## config.mk

```make
export PLATFORM = asap7
export DESIGN_NAME = snake_move_flat
export DESIGN_NICKNAME = d
export VERILOG_FILES = /design/src/rtl/snake_move_if.sv /design/src/rtl/snake_move.sv /design/src/flat_wrapper.sv
export SDC_FILE = /design/constraint.sdc
export NUM_CORES = 1
export LEC_CHECK = 0
export BUFFER_PORTS_ARGS = -buffer_cell BUFx2_ASAP7_75t_R
export CAP_MARGIN = 20
export CORE_MARGIN = 1.2
export CORE_UTILIZATION = 30
export CORNER = BC
export DETAILED_ROUTE_END_ITERATION = 12
export GPL_TIMING_DRIVEN = 0
export PLACE_DENSITY = 0.54
export SLEW_MARGIN = 0
export SYNTH_ARGS = -nofsm -noshare
export SYNTH_HDL_FRONTEND = slang
export SYNTH_SLANG_ARGS = --single-unit
```

## constraint.sdc

```tcl
# times in ps, capacitances in fF
create_clock -name clk -period 502 [get_ports clk]
set_input_delay 50.2 -clock clk [delete_from_list [all_inputs] [get_ports clk]]
set_output_delay 50.2 -clock clk [all_outputs]
set_load 3 [all_outputs]
```

## src/rtl/snake_move_if.sv

```systemverilog
// Bundles the snake_move control, status and renderer-query signals.
// Latency: none (wires only).
// Backpressure: none; every signal is a level or a one-cycle pulse.
// master: game controller / renderer side; slave: snake_move.
interface snake_move_if;
    logic       start;      // one-cycle (re)start pulse
    logic [1:0] dir_req;    // 00 up, 01 right, 10 down, 11 left
    logic       dir_valid;  // dir_req qualifier
    logic       eat;        // apple eaten pulse
    logic [6:0] query_x;    // renderer cell column
    logic [5:0] query_y;    // renderer cell row
    logic [6:0] head_x;     // registered head column
    logic [5:0] head_y;     // registered head row
    logic [4:0] length;     // active segment count
    logic       move_tick;  // pulse when the head takes a new value
    logic       running;    // high in RUN
    logic       game_over;  // high in OVER
    logic       body_on;    // query cell occupied, 1-cycle latency

    modport master (
        output start, dir_req, dir_valid, eat, query_x, query_y,
        input  head_x, head_y, length, move_tick, running, game_over, body_on
    );

    modport slave (
        input  start, dir_req, dir_valid, eat, query_x, query_y,
        output head_x, head_y, length, move_tick, running, game_over, body_on
    );
endinterface

```

## src/rtl/snake_move.sv

```systemverilog
// Snake position/motion: head steps one cell per game tick, body buffer, growth, collisions.
// Latency: head/move_tick update on the tick edge; body_on is one cycle after the query.
// Backpressure: none; inputs are pulses sampled every cycle, outputs are free-running.
// Ports: clk, reset_n (async, active low), bus (snake_move_if.slave: control in, head/status/query out).
module snake_move #(
    parameter int GRID_COLS = 64,
    parameter int GRID_ROWS = 48,
    parameter int TICK_DIV  = 4000000,
    parameter int MAX_LEN   = 16,
    parameter int INIT_LEN  = 3,
    parameter int START_X   = 14,
    parameter int START_Y   = 33
) (
    input  logic         clk,
    input  logic         reset_n,
    snake_move_if.slave  bus
);

    typedef enum logic [1:0] {ST_IDLE, ST_RUN, ST_OVER} state_t;

    localparam logic [1:0] DIR_UP    = 2'd0;
    localparam logic [1:0] DIR_RIGHT = 2'd1;
    localparam logic [1:0] DIR_DOWN  = 2'd2;
    localparam logic [1:0] DIR_LEFT  = 2'd3;
    localparam int CW = (TICK_DIV > 1) ? $clog2(TICK_DIV) : 1;

    // Initial body lies horizontally to the left of the start cell.
    function automatic logic [6:0] init_x(input int i);
        return 7'(START_X - i);
    endfunction

    state_t        state_q, state_d;
    logic [6:0]    seg_x_q [MAX_LEN];
    logic [6:0]    seg_x_d [MAX_LEN];
    logic [5:0]    seg_y_q [MAX_LEN];
    logic [5:0]    seg_y_d [MAX_LEN];
    logic [4:0]    length_q, length_d;
    logic [1:0]    dir_q, dir_d;
    logic [1:0]    pending_dir_q, pending_dir_d;
    logic          grow_pending_q, grow_pending_d;
    logic [CW-1:0] cnt_q, cnt_d;
    logic          move_tick_q, move_tick_d;
    logic          body_on_q, body_on_d;

    // Next-head candidate, one bit wider so 0-1 lands far out of range.
    logic [7:0]    next_x;
    logic [6:0]    next_y;
    logic          wall_hit;
    logic          self_hit;
    logic          grow_eff;
    logic [4:0]    check_lim;
    logic          tick_done;

    always_comb begin
        next_x = {1'b0, seg_x_q[0]};
        next_y = {1'b0, seg_y_q[0]};
        case (pending_dir_q)
            DIR_UP:    next_y = {1'b0, seg_y_q[0]} - 7'd1;
            DIR_RIGHT: next_x = {1'b0, seg_x_q[0]} + 8'd1;
            DIR_DOWN:  next_y = {1'b0, seg_y_q[0]} + 7'd1;
            default:   next_x = {1'b0, seg_x_q[0]} - 8'd1;
        endcase
        wall_hit = (next_x >= 8'(GRID_COLS)) || (next_y >= 7'(GRID_ROWS));

        // Growth only counts if there is room; otherwise the tail still vacates.
        grow_eff  = (grow_pending_q || bus.eat) && (length_q < 5'(MAX_LEN));
        check_lim = grow_eff ? length_q : (length_q - 5'd1);
        self_hit  = 1'b0;
        for (int i = 1; i < MAX_LEN; i++) begin
            if ((5'(i) < check_lim) &&
                (seg_x_q[i] == next_x[6:0]) && (seg_y_q[i] == next_y[5:0])) begin
                self_hit = 1'b1;
            end
        end

        tick_done = (cnt_q == CW'(TICK_DIV - 1));
    end

    always_comb begin
        state_d        = state_q;
        seg_x_d        = seg_x_q;
        seg_y_d        = seg_y_q;
        length_d       = length_q;
        dir_d          = dir_q;
        pending_dir_d  = pending_dir_q;
        grow_pending_d = grow_pending_q;
        cnt_d          = cnt_q;
        move_tick_d    = 1'b0;

        // Reverse of the current heading differs only in bit 1.
        if (bus.dir_valid && (bus.dir_req != (dir_q ^ 2'b10))) begin
            pending_dir_d = bus.dir_req;
        end

        case (state_q)
            ST_RUN: begin
                if (bus.eat) begin
                    grow_pending_d = 1'b1;
                end
                if (tick_done) begin
                    cnt_d = '0;
                    if (wall_hit || self_hit) begin
                        state_d = ST_OVER;
                    end else begin
                        for (int i = 1; i < MAX_LEN; i++) begin
                            seg_x_d[i] = seg_x_q[i-1];
                            seg_y_d[i] = seg_y_q[i-1];
                        end
                        seg_x_d[0]     = next_x[6:0];
                        seg_y_d[0]     = next_y[5:0];
                        move_tick_d    = 1'b1;
                        dir_d          = pending_dir_q;
                        grow_pending_d = 1'b0;
                        if (grow_eff) begin
                            length_d = length_q + 5'd1;
                        end
                    end
                end else begin
                    cnt_d = cnt_q + CW'(1);
                end
            end
            default: begin
                // IDLE and OVER: a start pulse reinitialises everything.
                if (bus.start) begin
                    state_d = ST_RUN;
                    for (int i = 0; i < MAX_LEN; i++) begin
                        seg_x_d[i] = init_x(i);
                        seg_y_d[i] = 6'(START_Y);
                    end
                    length_d       = 5'(INIT_LEN);
                    dir_d          = DIR_RIGHT;
                    pending_dir_d  = DIR_RIGHT;
                    grow_pending_d = 1'b0;
                    cnt_d          = '0;
                end
            end
        endcase
    end

    // Renderer lookup against the current (possibly frozen) body.
    always_comb begin
        body_on_d = 1'b0;
        for (int i = 0; i < MAX_LEN; i++) begin
            if ((5'(i) < length_q) &&
                (seg_x_q[i] == bus.query_x) && (seg_y_q[i] == bus.query_y)) begin
                body_on_d = 1'b1;
            end
        end
    end

    always_ff @(posedge clk or negedge reset_n) begin
        if (!reset_n) begin
            state_q        <= ST_IDLE;
            for (int i = 0; i < MAX_LEN; i++) begin
                seg_x_q[i] <= init_x(i);
                seg_y_q[i] <= 6'(START_Y);
            end
            length_q       <= 5'(INIT_LEN);
            dir_q          <= DIR_RIGHT;
            pending_dir_q  <= DIR_RIGHT;
            grow_pending_q <= 1'b0;
            cnt_q          <= '0;
            move_tick_q    <= 1'b0;
            body_on_q      <= 1'b0;
        end else begin
            state_q        <= state_d;
            seg_x_q        <= seg_x_d;
            seg_y_q        <= seg_y_d;
            length_q       <= length_d;
            dir_q          <= dir_d;
            pending_dir_q  <= pending_dir_d;
            grow_pending_q <= grow_pending_d;
            cnt_q          <= cnt_d;
            move_tick_q    <= move_tick_d;
            body_on_q      <= body_on_d;
        end
    end

    assign bus.head_x    = seg_x_q[0];
    assign bus.head_y    = seg_y_q[0];
    assign bus.length    = length_q;
    assign bus.move_tick = move_tick_q;
    assign bus.running   = (state_q == ST_RUN);
    assign bus.game_over = (state_q == ST_OVER);
    assign bus.body_on   = body_on_q;

endmodule

```

## src/flat_wrapper.sv

```systemverilog
// flat-port wrapper written by rule: the top's interface ports become plain ports
module snake_move_flat 
#(
    parameter int GRID_COLS = 64,
    parameter int GRID_ROWS = 48,
    parameter int TICK_DIV  = 4000000,
    parameter int MAX_LEN   = 16,
    parameter int INIT_LEN  = 3,
    parameter int START_X   = 14,
    parameter int START_Y   = 33
)
  (clk, reset_n, bus_start, bus_dir_req, bus_dir_valid, bus_eat, bus_query_x, bus_query_y, bus_head_x, bus_head_y, bus_length, bus_move_tick, bus_running, bus_game_over, bus_body_on);
  snake_move_if bus_i ();
  input  logic clk;
  input  logic reset_n;
  input wire logic [$bits(bus_i.start)-1:0] bus_start;
  input wire logic [$bits(bus_i.dir_req)-1:0] bus_dir_req;
  input wire logic [$bits(bus_i.dir_valid)-1:0] bus_dir_valid;
  input wire logic [$bits(bus_i.eat)-1:0] bus_eat;
  input wire logic [$bits(bus_i.query_x)-1:0] bus_query_x;
  input wire logic [$bits(bus_i.query_y)-1:0] bus_query_y;
  output wire logic [$bits(bus_i.head_x)-1:0] bus_head_x;
  output wire logic [$bits(bus_i.head_y)-1:0] bus_head_y;
  output wire logic [$bits(bus_i.length)-1:0] bus_length;
  output wire logic [$bits(bus_i.move_tick)-1:0] bus_move_tick;
  output wire logic [$bits(bus_i.running)-1:0] bus_running;
  output wire logic [$bits(bus_i.game_over)-1:0] bus_game_over;
  output wire logic [$bits(bus_i.body_on)-1:0] bus_body_on;
  assign bus_i.start = bus_start;
  assign bus_i.dir_req = bus_dir_req;
  assign bus_i.dir_valid = bus_dir_valid;
  assign bus_i.eat = bus_eat;
  assign bus_i.query_x = bus_query_x;
  assign bus_i.query_y = bus_query_y;
  assign bus_head_x = bus_i.head_x;
  assign bus_head_y = bus_i.head_y;
  assign bus_length = bus_i.length;
  assign bus_move_tick = bus_i.move_tick;
  assign bus_running = bus_i.running;
  assign bus_game_over = bus_i.game_over;
  assign bus_body_on = bus_i.body_on;
  snake_move #(.GRID_COLS(GRID_COLS), .GRID_ROWS(GRID_ROWS), .TICK_DIV(TICK_DIV), .MAX_LEN(MAX_LEN), .INIT_LEN(INIT_LEN), .START_X(START_X), .START_Y(START_Y)) u_core (.clk(clk), .reset_n(reset_n), .bus(bus_i));
endmodule
```

==> results of run 1 <==
[cell families after synthesis]
| family | count (synthesis) | synth area share (%) |
|---|---|---|
| adders and majority gates | 2 | 0.1537 |
| DFF | 244 | 34.81 |
| and+or+nand+nor | 372 | 13.68 |
| other | 1 | 0.01646 |
| buffers and inverters | 259 | 7.095 |
| AOI/OAI and AO/OA | 408 | 19.82 |
| xor gates and xnor gates | 404 | 24.43 |
[registers in the layout, indices dropped and copies added (netlist names)]
name                   cells
u_core.bus.head_x          7
u_core.bus.head_y          6
u_core.grow_pending_q      1
u_core.bus.body_on         1
u_core.pending_dir_q       2
u_core.seg_x_q           105
u_core.dir_q               2
u_core.bus.move_tick       1
u_core.state_q             2
u_core.seg_y_q            90
u_core.bus.length          5
u_core.cnt_q              22
[worst paths after layout]
| kind | slack (ps) | from | end | cells past startpoint |
|---|---|---|---|---|
| min in group clk | 12 | bus_dir_valid | u_core.pending_dir_q[0] | 3 |
| setup / recovery | -4 | u_core.pending_dir_q[0] | u_core.seg_x_q[36] | 21 |
| setup reg to reg | -4 | u_core.pending_dir_q[0] | u_core.seg_x_q[36] | 21 |
| hold / removal | 3 | reset_n | u_core.seg_x_q[20] | 2 |
| max in group asynchronous | 302 | reset_n | u_core.seg_x_q[84] | 3 |
| hold reg to reg | 38 | u_core.cnt_q[21] | u_core.cnt_q[21] | 1 |
[area by class of cell]
class,count,area [sq um]
fill,3965,567.2
multi-input combinational,1186,154.6
sequential,244,92.50
buffer,184,18.85
timing repair buffer,104,11.61
tie,244,10.67
tap,273,7.961
clock buffer,23,6.036
inverter,69,3.178
clock inverter,5,1.443
[timing repair]
| item | 4_1_cts | 5_1_grt |
|---|---|---|
| hold endpoints to repair | 29 | 0 |
| pin swaps | 15 | 22 |
| setup buffers | 32 | 29 |
| endpoints found under the setup margin | 219 | 190 |
| hold buffers | 3 | 0 |
| gates cloned | 7 | 3 |
| gates resized for setup | 102 | 36 |
[worst max-delay path, stage by stage, from the launching register on]
cell and delay (ps):
DFFASRHQNx1 43, BUFx6f 19, BUFx6f 14, BUFx12f 13
AND2x4 14, FAx1 36, BUFx5 25, XNOR2x2 25
OR3x1 20, OA21x2 15, OR4x1 25, AO221x1 22
OR4x1 29, OA33x2 32, AND5x1 20, AND3x4 24
OA21x2 25, BUFx6f 16, BUFx12f 14, BUFx12f 14
BUFx12f 18, OAI22x1 9
[synthesized netlist by cell type (5+ instances only)]
library cell / n
OA21x2: 31
BUFx3: 32
OR2x2: 12
OR3x1: 74
BUFx2: 143
AND2x2: 17
NOR2x1: 34
AO22x1: 7
AO21x1: 68
DFFASRHQNx1: 244
OA33x2: 5
XNOR2x2: 340
BUFx6f: 7
OAI22x1: 146
NAND3x1: 13
AND4x1: 17
AOI22x1: 64
INVx1: 64
XNOR2x1: 7
OA211x2: 7
NAND2x1: 32
AND3x1: 50
AO221x1: 12
OR4x1: 78
AO32x1: 17
INVx2: 5
OAI21x1: 29
AND5x1: 7
XOR2x2: 57
AOI21x1: 10
OR5x1: 33
[through the flow]
step           setup WS (ps)  setup TNS, ps
3_5_place_dp          -111.8         -20731
5_1_grt               -11.94         -332.3
3_3_place_gp          -113.0         -23099
6_report              -4.473         -33.03
2_1_floorplan          2.773              0
4_1_cts               0.1578              0
[power breakdown]
| group | internal, uW | leakage [uW] | switching [uW] | total [uW] |
|---|---|---|---|---|
| Combinational | 581 | 0.160 | 427 | 1010 |
| Clock | 346 | 0.00648 | 294 | 640 |
| Sequential | 668 | 0.0279 | 138 | 806 |
| Total | 1590 | 0.194 | 859 | 2450 |
[cell usage in the layout (no fill, tap or decap), types with 57 or more instances in the layout]
cell type	count
OAI22x1	146
BUFx3	65
AO21x1	68
DFFASRHQNx1	244
AOI22x1	64
XNOR2x2	340
TIEHIx1	244
OR3x1	74
XOR2x2	57
BUFx2	151
OR4x1	78
INVx1	62
[per-layer routing]
metal | part of all wire, % | vias up | global-route usage [%]
M7 | 0.022 | - | 0.02145
M6 | 0.14 | 2 | 0.07154
M5 | 2.5 | 6 | 1.728
M4 | 13 | 178 | 3.756
M3 | 48 | 1655 | 20.56
M2 | 36 | 11918 | 24.00
M1 | - | 6447 | -
==> reports/results.ini, run 1 <==
[run_status]
outcome=finished, violations left
violations=negative setup slack

[critical_path]
worstSetupPathType=reg -> reg
worstPathArrival_ps=557
path_max_fanout=7
endpoint_kind=register
required_ps=552
startpoint_type=register

[route]
drt-m2-wl_um=3344
drc=0
wl_m4_um=1208
routedWlPerCell_um=3.943
routed_wl_um=9196
num_vias=20206
wl_m3_um=4396
drtAntennaViolNets=0
first_iter_violations=599
vias_per_cell=8.665
drt_first_pass_iters=4

[clocking]
cts_max_path_buffers=3
cts_made_buffers=16
clkSlewWorstSetupHoldPaths_ps=16
clkLatencyLatePin_ps=70
cts_root_buf=BUFx8
cts.sinks=244
cts_tree=done
htree_num_levels=1

[pwr]
cellPowerDensity_nw_per_um2=7998
fin_total_pwr_uw=2454
worst_ir_drop_vdd_uv=3076
leakage_uw=0.1943

[sta]
drv_slew=0
tightest_slew_ps=243.7
fin_hold_ws_ps=3.087
finalSetupViolCount=11
fin_crit_sh_pct=100.9
fin_crit_ps=506.5
final-hold-violation-count=0
slew_headroom_pct=23.86
skew_ps=7.854
max_freq_ghz=1.974
rsz0062_at_grt=yes
fin_ws_ps=-4.473

[yosys]
yosysTopAreaCellShare_pct=34.81
synth_cells=1690
synth-main-ff-cell=DFFASRHQNx1
synth_top_area_cell=DFFASRHQNx1
seq_area_frac_synth_pct=34.81
synth.distinct_cells=45
netlist_area_sq_um=265.7
ys_ff_latch=244
syn-mean-instance-area_sq_um=0.1572
synth_top_cells_by_area=DFFASRHQNx1 35%, XNOR2x2 21%, OAI22x1 8.0%
synth_warnings=1
async_flop_share_pct=100.0

[finish]
final_cell_count_no_fill=2332
post-route-util_pct=35.10
area_growth_pct=15.49
final_nets=2071
drive_gt1_share_pct=39.24
n_antenna_cell=0
finalInstanceArea_sq_um=306.8

[place]
placedCellCount=2236
placed_cell_area_sq_um=287.2
dp_hpwl_um=6675
port_buffers=28
place_congestion=0.6424

[global_routing]
grt_pass1_vias=16936
grt_overflow=0
grt_pass1_wl_um=12450
grt_usage_pct=10.27
grt_start_max_net_pins=83

[die]
initial_utilization_pct=30.40
rows=109
die_x_um=32.16
fp.coreArea_sq_um=874.1
die_area_sq_um=1034
ioPinCount=42
dieHeight_um=32.16

[worst_hold_path]
hold_class=in -> async

[run]
max_cap_violations=0

Note: power is estimated with default switching activity, not from simulation.
==> inputs of run 2 (changes only) <==
--- a/config.mk
+++ b/config.mk
@@ -5,6 +5,7 @@
 export SDC_FILE = /design/constraint.sdc
 export NUM_CORES = 1
 export LEC_CHECK = 0
+export ABC_AREA = 1
 export BUFFER_PORTS_ARGS = -buffer_cell BUFx2_ASAP7_75t_R
 export CAP_MARGIN = 20
 export CORE_MARGIN = 1.2
==> run 2 against run 1 <==
  * The flow still finishes with violations (negative setup slack)
  * Area after synthesis increased by 29%
  * First-iteration DRC count decreased by 7.2%
  * Combinational power increased by 4%
  * Non-clock buffer count increased by 18
  * Total power decreased by 7.2%
  * Wire length increased by 44%
  * Highest routed layer unchanged
==> reports/results.ini, run 2 <==
[finish]
post-route-util_pct=34.02  ; -1.1 points
reg_top3=u_core.seg_x_q (105), u_core.seg_y_q (90), u_core.cnt_q (22)
finalInstanceArea_sq_um=385.0  ; +25%
n_antenna_cell=0  ; unchanged
area_growth_pct=11.96
final_cell_mix=342 x NAND2x1, 339 x INVx1, 277 x NOR2x1
regMostFlops=u_core.seg_x_q
final_nets=3086  ; +49%
largest_register_ffs=105  ; unchanged
final_common_cell=NAND2x1
drive_gt1_share_pct=22.96  ; -16 points

[yosys]
synth_warnings=1  ; unchanged
yosysTopAreaCellShare_pct=26.90  ; -7.9 points
async_flop_share_pct=100.0  ; unchanged
ys_ff_latch=244  ; unchanged
synth_common_cells=345 x NAND2x1, 342 x INVx1, 282 x NOR2x1
seq_area_frac_synth_pct=26.90  ; -7.9 points
synth.distinct_cells=42  ; -6.7%
synth_cells=2700  ; +60%
synth_top_area_cell=DFFASRHQNx1
synth_top_cells_by_area=DFFASRHQNx1 27%, XOR2x2 12%, OAI21x1 9.0%
synth.most_common_cell=NAND2x1
synth-main-ff-cell=DFFASRHQNx1
syn-mean-instance-area_sq_um=0.1274  ; -19%
netlist_area_sq_um=343.9  ; +29%

[place]
place_congestion=0.6697  ; +4.2%
dp_hpwl_um=10370  ; +55%
port_buffers=28  ; unchanged
placed_cell_area_sq_um=366.6  ; +28%

[critical_path]
worst-path-buf-inv=8  ; unchanged
required_ps=556  ; +4 ps
path_max_fanout=8  ; +1
endpoint_kind=register
startpoint_type=register
worstSetupPathType=reg -> reg
slowest_delay_ps=50  ; +7 ps
worstPathArrival_ps=571  ; +14 ps
critPathTopFamily=simple AND/OR/NAND/NOR gates
slowest_stage=DFFASRHQNx1
crit_top_cell=NOR2x1

[pwr]
worst_ir_drop_vdd_uv=2399  ; -22%
cellPowerDensity_nw_per_um2=5918  ; -26%
leakage_uw=0.2410  ; +24%

[route]
drc=0  ; unchanged
vias_per_cell=8.297  ; -4.2%
routed_wl_um=13270  ; +44%
drtAntennaViolNets=0  ; unchanged
wl_m4_um=1727  ; +43%
first_iter_violations=556  ; -7.2%
drt-m2-wl_um=4955  ; +48%
routedWlPerCell_um=3.920  ; -0.59%
wl_m3_um=6308  ; +43%
drt_first_pass_iters=4  ; unchanged
num_vias=28094  ; +39%

[clocking]
cts.sinks=244  ; unchanged
clkSlewWorstSetupHoldPaths_ps=13  ; -2 ps
cts_made_buffers=17  ; +1
htree_num_levels=1  ; unchanged
cts_max_path_buffers=3  ; unchanged
cts_tree=done
cts_root_buf=BUFx8
clkLatencyLatePin_ps=72  ; +2 ps

[global_routing]
grt_pass1_wl_um=17520  ; +41%
grt_pass1_vias=22792  ; +35%
grt_start_max_net_pins=83  ; unchanged
grt_usage_pct=11.62  ; +1.3 points
grt_overflow=0  ; unchanged

[run_status]
violations=negative setup slack
outcome=finished, violations left

[sta]
drv_slew=0  ; unchanged
finalSetupViolCount=164  ; +153
fin_ws_ps=-14.45  ; -9.973 ps
final-hold-violation-count=0  ; unchanged
fin_crit_ps=516.4  ; +9.973 ps
max_freq_ghz=1.936  ; -1.9%
skew_ps=7.876  ; +0.02177 ps
slew_headroom_pct=26.55  ; +2.7 points
fin_setup_tns_ps=-1051  ; -1018 ps
fin_crit_sh_pct=102.9  ; +2.0 points
fin_hold_ws_ps=12.71  ; +9.627 ps
rsz0062_at_grt=yes
tightest_slew_ps=235.1  ; -8.596 ps

[run]
max_cap_violations=0  ; unchanged

[die]
rows=124  ; +14%
initial_utilization_pct=30.38  ; about the same
ioPinCount=42  ; unchanged
die_x_um=36.26  ; +13%
die_area_sq_um=1315  ; +27%
fp.coreArea_sq_um=1132  ; +29%
dieHeight_um=36.26  ; +13%

[worst_hold_path]
hold_class=in -> async

-- run 2: power breakdown --
group          switching, uW  internal, uW  total (uW)
Clock                    322           337         659
Combinational            612           435        1050
Sequential              7.85           564         572
-- run 2: tightest hold or removal path: stages --
cell,delay [ps]
BUFx2,10
BUFx2,12
BUFx6f,18
-- run 2: timing repair --
item / 4_1_cts / 5_1_grt
hold endpoints to repair: 57 / 0
setup endpoints to repair: 219 / 181
gates resized for setup: 57 / 52
hold buffers: 8 / 0
pin swaps: 21 / 56
gates cloned: 5 / 9
setup buffers: 31 / 20
-- run 2: area by class of cell --
cell class                 instances  area (sq um)
buffer                           203         20.60
tap                              311         9.069
tie                              244         10.67
inverter                         352         15.73
fill                            5592         746.8
clock buffer                      23         5.876
multi-input combinational       1899         217.6
timing repair buffer             103         11.82
sequential                       244         92.50
clock inverter                     7         1.152
-- run 2: routing by layer --
| layer | track usage, % | up-vias | part of all wire [%] |
|---|---|---|---|
| M1 | - | 9366 | - |
| M2 | 26.83 | 16333 | 37 |
| M3 | 23.18 | 2176 | 48 |
| M4 | 4.910 | 197 | 13 |
| M5 | 1.567 | 17 | 1.8 |
| M6 | 0.1980 | 5 | 0.23 |
| M7 | 0 | - | 0.068 |
-- run 2: final timing paths --
path | startpoint | endpoint | slack [ps] | cells after the start
setup / recovery | u_core.pending_dir_q[1] | u_core.seg_x_q[58] | -14 | 26
max in group asynchronous | reset_n | u_core.seg_y_q[47] | 303 | 5
min in group clk | bus_dir_req[1] | u_core.pending_dir_q[1] | 17 | 4
setup reg to reg | u_core.pending_dir_q[1] | u_core.seg_x_q[58] | -14 | 26
hold reg to reg | u_core.cnt_q[19] | u_core.cnt_q[19] | 42 | 1
hold / removal | reset_n | u_core.seg_x_q[102] | 13 | 3
-- run 2: cells by family (layout without fill, tap and decap cells) --
| group | count (synthesis) | in the layout | synth area share [%] |
|---|---|---|---|
| simple gates | 1043 | 1043 | 29.74 |
| buf+inv | 556 | 688 | 9.994 |
| compound gates | 555 | 555 | 19.29 |
| xor+xnor | 299 | 299 | 13.95 |
| flops | 244 | 244 | 26.90 |
| fa+ha+maj | 2 | 2 | 0.1187 |
| other cells | 1 | 244 | 0.01272 |
-- run 2: through the flow --
step | instances | setup WS, ps | power [uW]
after floorplan | 2943 | 18.20 | 1297
after global placement | 3282 | -122.7 | 1475
after detailed placement | 3285 | -123.7 | 1465
after CTS | 3358 | -0.3517 | 2173
after global routing | 3386 | -20.27 | 2318
final | 3386 | -14.45 | 2278
==> inputs of run 3 (changes only) <==
--- a/config.mk
+++ b/config.mk
@@ -13,7 +13,7 @@
 export CORNER = BC
 export DETAILED_ROUTE_END_ITERATION = 12
 export GPL_TIMING_DRIVEN = 0
-export PLACE_DENSITY = 0.54
+export PLACE_DENSITY = 0.52
 export SLEW_MARGIN = 0
 export SYNTH_ARGS = -nofsm -noshare
 export SYNTH_HDL_FRONTEND = slang
==> constraint.sdc (replaced) <==
# times in ps, capacitances in fF
create_clock -name clk -period 645 [get_ports clk]
set_input_delay 64.5 -clock clk [delete_from_list [all_inputs] [get_ports clk]]
set_output_delay 64.5 -clock clk [all_outputs]
set_load 3 [all_outputs]
==> run 3 against run 2 <==
  * First-iteration DRC count is 25% lower
  * The run now ends clean
  * Global-route usage is 0.061 points lower
  * Largest cell class unchanged
  * Final cell count is 2.0% lower
  * Die area stayed put
  * Total power is 26% lower
  * Largest power group unchanged
  * Via count is 1.4% lower
  * Sequential power is 22% lower
==> reports/results.ini, run 3 (synthesis results as in run 2) <==
[run_status]
outcome=finished clean

[clocking]
cts.sinks=244  ; unchanged
htree_num_levels=1  ; unchanged
cts_root_buf=BUFx8
cts_tree=done
clkLatencyLatePin_ps=72  ; about the same
cts_made_buffers=17  ; unchanged
cts_max_path_buffers=3  ; unchanged
clkSlewWorstSetupHoldPaths_ps=16  ; +3 ps

[sta]
fin_crit_sh_pct=97.27  ; -5.6 points
fin_setup_tns_ps=0  ; +1051 ps
drv_slew=0  ; unchanged
max_freq_ghz=1.594  ; -18%
skew_ps=9.677  ; +1.801 ps
finalSetupViolCount=0  ; -100%
tightest_slew_ps=257.3  ; +22.25 ps
fin_hold_ws_ps=6.242  ; -6.472 ps
final-hold-violation-count=0  ; unchanged
slew_headroom_pct=19.59  ; -7.0 points
rsz0062_at_grt=no
fin_crit_ps=627.4  ; +111.0 ps

[finish]
n_antenna_cell=0  ; unchanged
reg_top3=u_core.seg_x_q (105), u_core.seg_y_q (90), u_core.cnt_q (22)
drive_gt1_share_pct=20.88  ; -2.1 points
final_common_cell=NAND2x1
regMostFlops=u_core.seg_x_q
final_nets=3020  ; -2.1%
area_growth_pct=8.874
final.fill_count=5596  ; +0.072%
largest_register_ffs=105  ; unchanged
final_cell_mix=344 x NAND2x1, 342 x INVx1, 282 x NOR2x1

[critical_path]
startpoint_type=register
r2r_slack_ps=18  ; +32 ps
path_max_fanout=10  ; +2
reg2reg_to=u_core.seg_x_q[32]
timing.rr.start=u_core.pending_dir_q[0]
slowest_stage=FAx1
slowest_delay_ps=48  ; -2 ps
ff2ff_path_depth=28  ; +7.7%
worstPathArrival_ps=679  ; +108 ps
worstSetupPathType=reg -> reg
crit_top_cell=NOR2x1
endpoint_kind=register
required_ps=696  ; +140 ps

[die]
fp.coreArea_sq_um=1132  ; unchanged
ioPinCount=42  ; unchanged
die_x_um=36.26  ; unchanged
rows=124  ; unchanged
die_area_sq_um=1315  ; unchanged
initial_utilization_pct=30.38  ; unchanged
dieHeight_um=36.26  ; unchanged

[worst_hold_path]
whs_endpoint=u_core.pending_dir_q[0]
min_path_cells=2
hold_path_startpoint=bus_dir_req[0]
hold_class=in -> reg

[global_routing]
grt_usage_pct=11.56  ; -0.061 points
grt_start_max_net_pins=74  ; -11%
grt_pass1_vias=22412  ; -1.7%
grt_pass1_wl_um=17410  ; -0.63%
grt_overflow=0  ; unchanged

[route]
drtAntennaViolNets=0  ; unchanged
routed_wl_um=13060  ; -1.6%
vias_per_cell=8.345  ; +0.58%
first_iter_violations=415  ; -25%
routedWlPerCell_um=3.936  ; +0.39%
num_vias=27697  ; -1.4%
drc=0  ; unchanged
drt_first_pass_iters=4  ; unchanged

[pwr]
cellPowerDensity_nw_per_um2=4487  ; -24%
leakage_uw=0.2306  ; -4.3%
worst_ir_drop_vdd_uv=1805  ; -25%

[run]
max_cap_violations=0  ; unchanged

[place]
dp_hpwl_um=10490  ; +1.2%
port_buffers=28  ; unchanged
place_congestion=0.6524  ; -2.6%

[run 3: worst max-delay path, delay by kind of cell, from the launching register on]
family                     cells  cell delay (ps)
and+or+nand+nor               16              258
buffers and inverters          9              194
adders and majority gates      1               48
DFF                            1               44
AOI/OAI and AO/OA              2               23
[run 3: stage by stage]
step	area [sq um]	total power, uW	instances	setup slack, ps	util [%]
after floorplan	354.5	1009	2943	161.2	-
after global placement	365.6	1151	3282	11.37	32.30
after detailed placement	366.6	1142	3285	26.08	32.40
after CTS	374.0	1671	3315	16.41	33.04
after global routing	374.4	1714	3319	4.529	33.08
final	374.4	1680	3319	17.60	33.08
[run 3: report_power, final]
group          switching (uW)  internal, uW  total (uW)
clock network             241           294         535
logic                     448           251         699
registers                6.07           439         445
[run 3: repair_timing]
action,CTS,global route
setup endpoints to repair,0,48
hold buffers,1,0
hold endpoints to repair,12,0
gates resized for setup,0,1
setup buffers,0,4
[run 3: how the worst max path moves through the flow]
| stage | from | endpoint |
|---|---|---|
| 2_1_floorplan | u_core.pending_dir_q[0] | u_core.bus.length[3] |
| 3_3_place_gp | reset_n | u_core.seg_y_q[36] |
| 3_5_place_dp | u_core.pending_dir_q[0] | u_core.seg_x_q[32] |
| 4_1_cts | u_core.pending_dir_q[0] | u_core.seg_x_q[32] |
| 5_1_grt | u_core.pending_dir_q[0] | u_core.seg_x_q[32] |
| 6_report | u_core.pending_dir_q[0] | u_core.seg_x_q[32] |
[run 3: per-layer routing]
| metal | global-route usage [%] | wire [um] | vias to the layer above |
|---|---|---|---|
| M5 | 1.446 | 238 | 0 |
| M7 | 0 | 0 | - |
| M6 | 0 | 0 | 0 |
| M3 | 23.20 | 6250 | 1987 |
| M1 | - | - | 9234 |
| M2 | 27.10 | 4937 | 16324 |
| M4 | 4.472 | 1636 | 152 |
[run 3: area by class of cell]
class	count	area (sq um)	share of cell area (%)
multi-input cells	1899	217.0	57.97
plain buffers	204	18.75	5.008
tie cells	244	10.67	2.851
inverters	352	15.62	4.171
repair buffers	36	3.499	0.9347
clock buffers	24	6.590	1.760
well taps	311	9.069	2.422
flip-flops and latches	244	92.50	24.71
clock inverters	5	0.6707	0.1791
